$ cat src/rtl/mips_pkg.sv
`default_nettype none
// ============================================================================
//  Module      : mips_pkg
//  Description : Shared types and constants for the MIPS fetch stage.
//                Holds the fetch FSM state type, instruction field positions
//                and the default reset PC.
//  Revision    : 1.0 - initial release
// ============================================================================
package mips_pkg;

    typedef enum logic [1:0] {
        S_IDLE  = 2'd0,
        S_FETCH = 2'd1,
        S_EXEC  = 2'd2
    } fetch_state_t;

    localparam int OPCODE_MSB  = 31;
    localparam int OPCODE_LSB  = 26;
    localparam int IMM_WIDTH   = 16;
    localparam int JADDR_WIDTH = 26;

    localparam logic [31:0] DEFAULT_RESET_PC = 32'h0000_0000;

endpackage
`default_nettype wire

$ cat src/rtl/instr_fetch_if.sv
`default_nettype none
// ============================================================================
//  Module      : instr_fetch_if
//  Description : Instruction memory request/ready bus. The fetch stage is the
//                master (drives address and request), the memory is the slave
//                (returns data and ready in the same cycle).
//  Revision    : 1.0 - initial release
// ============================================================================
interface instr_fetch_if #(
    parameter int PC_WIDTH = 32
) ();

    logic [PC_WIDTH-1:0] imem_addr;
    logic                imem_req;
    logic [31:0]         imem_rdata;
    logic                imem_ready;

    modport master (
        output imem_addr,
        output imem_req,
        input  imem_rdata,
        input  imem_ready
    );

    modport slave (
        input  imem_addr,
        input  imem_req,
        output imem_rdata,
        output imem_ready
    );

endinterface
`default_nettype wire

$ cat src/rtl/instr_fetch_next_pc_logic.sv
`default_nettype none
// ============================================================================
//  Module      : next_pc_logic
//  Description : Combinational next-PC selection. Jump has priority over a
//                taken branch, otherwise sequential pc+4. All adds wrap
//                modulo 2^PC_WIDTH.
//  Revision    : 1.0 - initial release
// ============================================================================
module next_pc_logic
    import mips_pkg::*;
#(
    parameter int PC_WIDTH = 32
) (
    input  wire logic [PC_WIDTH-1:0] pc_plus4,
    input  wire logic [31:0]         instr,
    input  wire logic                sign_branch,
    input  wire logic                sign_jump,
    input  wire logic                alu_zero,
    output logic      [PC_WIDTH-1:0] next_pc
);

    logic [PC_WIDTH-1:0] w_jump_target;
    logic [PC_WIDTH-1:0] w_branch_offset;
    logic [PC_WIDTH-1:0] w_branch_target;

    // The opcode field plays no part in target computation.
    logic w_unused_opcode;
    assign w_unused_opcode = &{1'b0, instr[31:JADDR_WIDTH]};

    // Jump keeps the upper region bits of pc+4 and replaces the rest.
    assign w_jump_target   = {pc_plus4[PC_WIDTH-1:JADDR_WIDTH+2],
                              instr[JADDR_WIDTH-1:0], 2'b00};

    // Word offset, sign-extended to the PC width; wraps naturally.
    assign w_branch_offset = {{(PC_WIDTH-IMM_WIDTH-2){instr[IMM_WIDTH-1]}},
                              instr[IMM_WIDTH-1:0], 2'b00};
    assign w_branch_target = pc_plus4 + w_branch_offset;

    // Priority select: jump, then taken branch, then sequential.
    always_comb begin
        next_pc = pc_plus4;
        if (sign_jump) begin
            next_pc = w_jump_target;
        end else if (sign_branch && alu_zero) begin
            next_pc = w_branch_target;
        end
    end

endmodule
`default_nettype wire

$ cat src/rtl/instr_fetch.sv
`default_nettype none
// ============================================================================
//  Module      : instr_fetch
//  Description : MIPS instruction fetch stage. Holds the PC, fetches over a
//                request/ready bus into an instruction register, presents the
//                opcode to control, and advances the PC from branch/jump
//                controls unless stalled.
//                Optional macro IFETCH_INSTR_COUNT_EN adds a 32-bit count of
//                fetched instructions on output instr_count.
//  Revision    : 1.0 - initial release
// ============================================================================
module instr_fetch
    import mips_pkg::*;
#(
    parameter int                PC_WIDTH = 32,
    parameter logic [PC_WIDTH-1:0] RESET_PC = PC_WIDTH'(DEFAULT_RESET_PC)
) (
    input  wire logic                clk,
    input  wire logic                rst_n,
    instr_fetch_if.master            imem,
    input  wire logic                sign_branch,
    input  wire logic                sign_jump,
    input  wire logic                alu_zero,
    input  wire logic                stall,
    output logic      [PC_WIDTH-1:0] pc,
    output logic      [PC_WIDTH-1:0] pc_plus4,
    output logic      [31:0]         instr,
    output logic      [5:0]          op_code,
    output logic                     instr_valid
`ifdef IFETCH_INSTR_COUNT_EN
    ,
    output logic      [31:0]         instr_count
`endif
);

    fetch_state_t        r_state;
    fetch_state_t        w_state_nxt;
    logic [PC_WIDTH-1:0] r_pc;
    logic [31:0]         r_instr;
    logic [PC_WIDTH-1:0] w_pc_plus4;
    logic [PC_WIDTH-1:0] w_next_pc;
    logic                w_load_instr;
    logic                w_advance_pc;
    logic                w_req;
    logic                w_valid;

    assign w_pc_plus4 = r_pc + PC_WIDTH'(4);

    next_pc_logic #(
        .PC_WIDTH (PC_WIDTH)
    ) u_next_pc_logic (
        .pc_plus4    (w_pc_plus4),
        .instr       (r_instr),
        .sign_branch (sign_branch),
        .sign_jump   (sign_jump),
        .alu_zero    (alu_zero),
        .next_pc     (w_next_pc)
    );

    // FSM state register.
    always_ff @(posedge clk) begin
        if (!rst_n) begin
            r_state <= S_IDLE;
        end else begin
            r_state <= w_state_nxt;
        end
    end

    // Next state and per-state strobes; control inputs matter only where used.
    always_comb begin
        w_state_nxt  = r_state;
        w_load_instr = 1'b0;
        w_advance_pc = 1'b0;
        w_req        = 1'b0;
        w_valid      = 1'b0;
        case (r_state)
            S_IDLE: begin
                w_state_nxt = S_FETCH;
            end
            S_FETCH: begin
                w_req = 1'b1;
                if (imem.imem_ready) begin
                    w_load_instr = 1'b1;
                    w_state_nxt  = S_EXEC;
                end
            end
            S_EXEC: begin
                w_valid = 1'b1;
                if (!stall) begin
                    w_advance_pc = 1'b1;
                    w_state_nxt  = S_FETCH;
                end
            end
            default: begin
                w_state_nxt = S_IDLE;
            end
        endcase
    end

    // PC and instruction register; reset drops any pending load or update.
    always_ff @(posedge clk) begin
        if (!rst_n) begin
            r_pc    <= RESET_PC;
            r_instr <= 32'h0;
        end else begin
            if (w_load_instr) begin
                r_instr <= imem.imem_rdata;
            end
            if (w_advance_pc) begin
                r_pc <= w_next_pc;
            end
        end
    end

`ifdef IFETCH_INSTR_COUNT_EN
    logic [31:0] r_instr_count;

    // Count each completed fetch; wraps at 2^32.
    always_ff @(posedge clk) begin
        if (!rst_n) begin
            r_instr_count <= 32'h0;
        end else if (w_load_instr) begin
            r_instr_count <= r_instr_count + 32'd1;
        end
    end

    assign instr_count = r_instr_count;
`endif

    assign imem.imem_addr = r_pc;
    assign imem.imem_req  = w_req;
    assign pc             = r_pc;
    assign pc_plus4       = w_pc_plus4;
    assign instr          = r_instr;
    assign op_code        = r_instr[OPCODE_MSB:OPCODE_LSB];
    assign instr_valid    = w_valid;

endmodule
`default_nettype wire

$ cat src/flat_wrapper.sv
// flat-port wrapper written by rule: the top's interface ports become plain ports
module instr_fetch_flat import mips_pkg::*;
#(
    parameter int                PC_WIDTH = 32,
    parameter logic [PC_WIDTH-1:0] RESET_PC = PC_WIDTH'(DEFAULT_RESET_PC)
)
  (clk, rst_n, sign_branch, sign_jump, alu_zero, stall, pc, pc_plus4, instr, op_code, instr_valid, imem_imem_addr, imem_imem_req, imem_imem_rdata, imem_imem_ready);
  instr_fetch_if #(.PC_WIDTH(PC_WIDTH)) imem_i ();
  input  wire logic clk;
  input  wire logic rst_n;
  input  wire logic sign_branch;
  input  wire logic sign_jump;
  input  wire logic alu_zero;
  input  wire logic stall;
  output logic      [PC_WIDTH-1:0] pc;
  output logic      [PC_WIDTH-1:0] pc_plus4;
  output logic      [31:0] instr;
  output logic      [5:0] op_code;
  output logic instr_valid;
  output wire logic [$bits(imem_i.imem_addr)-1:0] imem_imem_addr;
  output wire logic [$bits(imem_i.imem_req)-1:0] imem_imem_req;
  input wire logic [$bits(imem_i.imem_rdata)-1:0] imem_imem_rdata;
  input wire logic [$bits(imem_i.imem_ready)-1:0] imem_imem_ready;
  assign imem_imem_addr = imem_i.imem_addr;
  assign imem_imem_req = imem_i.imem_req;
  assign imem_i.imem_rdata = imem_imem_rdata;
  assign imem_i.imem_ready = imem_imem_ready;
  instr_fetch #(.PC_WIDTH(PC_WIDTH), .RESET_PC(RESET_PC)) u_core (.clk(clk), .rst_n(rst_n), .imem(imem_i), .sign_branch(sign_branch), .sign_jump(sign_jump), .alu_zero(alu_zero), .stall(stall), .pc(pc), .pc_plus4(pc_plus4), .instr(instr), .op_code(op_code), .instr_valid(instr_valid));
endmodule
$ cat config.mk
export PLATFORM = asap7
export DESIGN_NAME = instr_fetch_flat
export DESIGN_NICKNAME = d
export VERILOG_FILES = /design/src/rtl/mips_pkg.sv /design/src/rtl/instr_fetch_if.sv /design/src/rtl/instr_fetch_next_pc_logic.sv /design/src/rtl/instr_fetch.sv /design/src/flat_wrapper.sv
export SDC_FILE = /design/constraint.sdc
export NUM_CORES = 1
export LEC_CHECK = 0
export ABC_CLOCK_PERIOD_IN_PS = 360
export BUFFER_PORTS_ARGS = -buffer_cell BUFx4_ASAP7_75t_R
export CAP_MARGIN = 0
export CORE_MARGIN = 1.5
export CORE_UTILIZATION = 30
export CORNER = BC
export CTS_CLUSTER_DIAMETER = 40
export DETAILED_ROUTE_END_ITERATION = 16
export PLACE_DENSITY = 0.6
export SETUP_SLACK_MARGIN = 10.0
export SYNTH_ARGS = -nofsm -noshare
export SYNTH_HDL_FRONTEND = slang
export SYNTH_SLANG_ARGS = --single-unit
$ cat constraint.sdc
# times in ps, capacitances in fF
create_clock -name clk -period 360 [get_ports clk]
set_clock_uncertainty 20 [all_clocks]
set_input_delay 72 -clock clk [delete_from_list [all_inputs] [get_ports clk]]
set_output_delay 72 -clock clk [all_outputs]
set_load 5 [all_outputs]
==> out/qor.yml <==
nets: 1190
wl_mm: 3.19
slowest_delay_ps: 43
drt_pass1_iterations: 4
finalHoldViolations: 0
grt-ovfl-total: 0
timing.final.crit_share_pct: 110
pre_cts_slack_ps: -33.7
place_area_sq_um: 125
drc: 0
yosys.cell_types.count: 48
violations: "negative setup slack"
p_int_w: 0.000615
leakagePower_nw: 119
seq_area_frac_synth_pct: 19.4
fin_setup_tns_ps: -813
tightest_slew_ps: 98.7
final.min_clock_period_ps: 396
crit_path_cell_trace: "OR4x2 -> BUFx3 -> OR4x1 -> OR4x1 -> BUFx3 -> OR3x1 -> XNOR2x2 -> INVx3 -> BUFx6f"
path_class: "flop to output port"
finalMaxSlewViolations: 0
root_buffer: "BUFx4"
grt_pass1_wl_mm: 4.67
die_h_um: 20.9
clock-sinks: 64
status: "finished with violations"
crit_family: "simple AND/OR/NAND/NOR gates"
clk-insertion-delay-late_ps: 50
ir_drop_uv: 2560
rows: 65
die_area_sq_um: 437
cts_buffers: 9
rsz0062_at_grt: "true"
ant_nets: 0
initial_core_util_pct: 30.7
hold_class: "flop to flop"
numPortBuffers: 168
crit_slowest_cell: "DFFHQNx1"
cts_max_level: 3
synthArstFlopShare_pct: 0
timing.rr.start: "u_core.imem.imem_addr[2]"
synth.area.top_cells: "DFFHQNx1 (19%), OA211x2 (6.8%), BUFx2 (6.5%)"
power_density_nw_per_um2: 6550
io_pins: 175
core_area_sq_um: 314
place.gp.congestion: 0.591
p_seq_share_pct: 33.5
clockBufferDepth: 2
critPathMaxFanout: 4
drive_gt1_share_pct: 61.4
swShare_pct: 31.6
ys_seq_elements: 64
fmax_mhz: 2530
cts_tree: "done"
crit_required_ps: 268
dieWidth_um: 20.9
power_frac_comb_pct: 33.8
num_vias: 9396
synth.avg_cell_area_sq_um: 0.115
cp.buffers_inverters: 4
diodes: 0
clk_pin_slew_worst_paths_ps: 20
grt_pass1_vias: 8347
startpoint: "u_core.imem.imem_addr[15]"
holdWs_ps: 31.8
maxSlewHeadroom_pct: 69.2
switchingPower_w: 0.000284
synthCells: 839
drt_iter0_markers: 161
worstPathArrival_ps: 304
grt_max_degree: 64
start_kind: "flop"
routedWlPerCell_um: 2.48
setup_violations: 34
areaGrowthSynthToFinish_pct: 42.6
finalWorstSetupSlack_ps: -35.8
vias_per_cell: 7.32
yosys.area.top_type_share_pct: 19.4
dpl.hpwl_mm: 2.40
critPathCaptureType: "output port"
design_area_sq_um: 137
holdCritStartpoint: "u_core.instr[21]"
final_core_util_pct: 43.8
p_clk_share_pct: 32.7
synthFlopType: "DFFHQNx1"
netlist_area_sq_um: 96.3
ys.warnings.count: 1
max_cap_viol_count: 0
grt_util_all_layers_pct: 8.58
synth_largest_area_cell: "DFFHQNx1"
Yosys cell counts, types with 24 or more instances:
library cell and number:
OR3x1 47, NAND2x1 34, INVx1 90, AO21x1 32, OA211x2 56, OR2x2 49
XNOR2x2 35, OR4x1 24, BUFx2 86, DFFHQNx1 64, OA21x2 47, AND2x2 40
NOR2x1 30
cells in the final DEF (no fill, tap or decap), drive strengths merged, types with 24 or more instances in the layout:
cell / instances
BUF: 405
INV: 97
DFFHQN: 64
OA211: 56
OR2: 49
OR3: 48
OA21: 47
AND2: 40
XNOR2: 39
NAND2: 35
AO21: 34
NOR2: 31
OR4: 24
state kept, by name (all words and copies together) (netlist names):
signal,count
u_core.r_state,2
u_core.instr,32
u_core.imem.imem_addr,30
power groups by stage:
stage               combinational (W)  clock, W  sequential, W
finish                       0.000304  0.000294       0.000301
global route                 0.000315  0.000305       0.000302
CTS                          0.000303  0.000296       0.000301
global placement             0.000291         0       0.000311
detailed placement           0.000291         0       0.000311
floorplan                    0.000206         0       0.000307
worst paths after layout:
kind / to / slack [ps] / cells past startpoint
min: u_core.imem.imem_addr[23] / 32 / 2
max reg2reg: u_core.imem.imem_addr[28] / -35 / 15
max: pc_plus4[30] / -36 / 9
min reg2reg: u_core.imem.imem_addr[23] / 32 / 2
metal layers:
metal | part of all wire, % | wire length [um] | vias up | GRT usage [%]
M1 | - | - | 3534 | -
M2 | 39 | 1230 | 5088 | 19.9
M3 | 47 | 1510 | 648 | 17.0
M4 | 10 | 325 | 124 | 2.41
M5 | 4.0 | 127 | 2 | 2.41
M6 | 0.031 | 1 | 0 | 0
M7 | 0 | 0 | - | 0
area by class of cell:
type                    count  area [sq um]
multi-input cells         582          67.2
inverters                  95          4.48
repair buffers            391          40.5
clock buffers              14          2.33
fillers                  1559           176
flip-flops and latches     64          18.7
tie cells                   6         0.262
clock inverters             2         0.146
well taps                 130          3.79
kinds of logic after synthesis:
| kind of cell | after synthesis | synth area share [%] |
|---|---|---|
| DFF | 64 | 19.4 |
| and+or+nand+nor | 290 | 28.6 |
| AOI/OAI and AO/OA | 243 | 31.4 |
| adders and majority gates | 6 | 0.969 |
| other | 1 | 0.0454 |
| xor gates and xnor gates | 43 | 7.24 |
| buffers and inverters | 192 | 12.3 |
what timing repair did:
action,in CTS,in global routing
pin swaps,48,40
hold buffers,0,0
cloned,3,0
setup endpoints to repair,40,47
setup buffers,49,15
gates resized for setup,95,32
worst register-to-register path, stage by stage, from the launching register on:
cell and delay, ps:
DFFHQNx2 46, OR4x2 36, BUFx3 16, BUFx6f 16, BUFx12f 16, XNOR2x2 27, XNOR2x2 24, AND4x1 22
AO211x2 25, AO221x1 24, AO32x1 29, BUFx6f 18, AND3x1 18, OA21x2 17, XOR2x1 15, OA21x2 16
per-stage QoR:
step	power, W	instances
after floorplan	0.000513	844
after global placement	0.000602	1204
after detailed placement	0.000603	1204
after CTS	0.000900	1272
after global routing	0.000922	1284
final	0.000900	1284
Note: power is estimated with default switching activity, not from simulation.
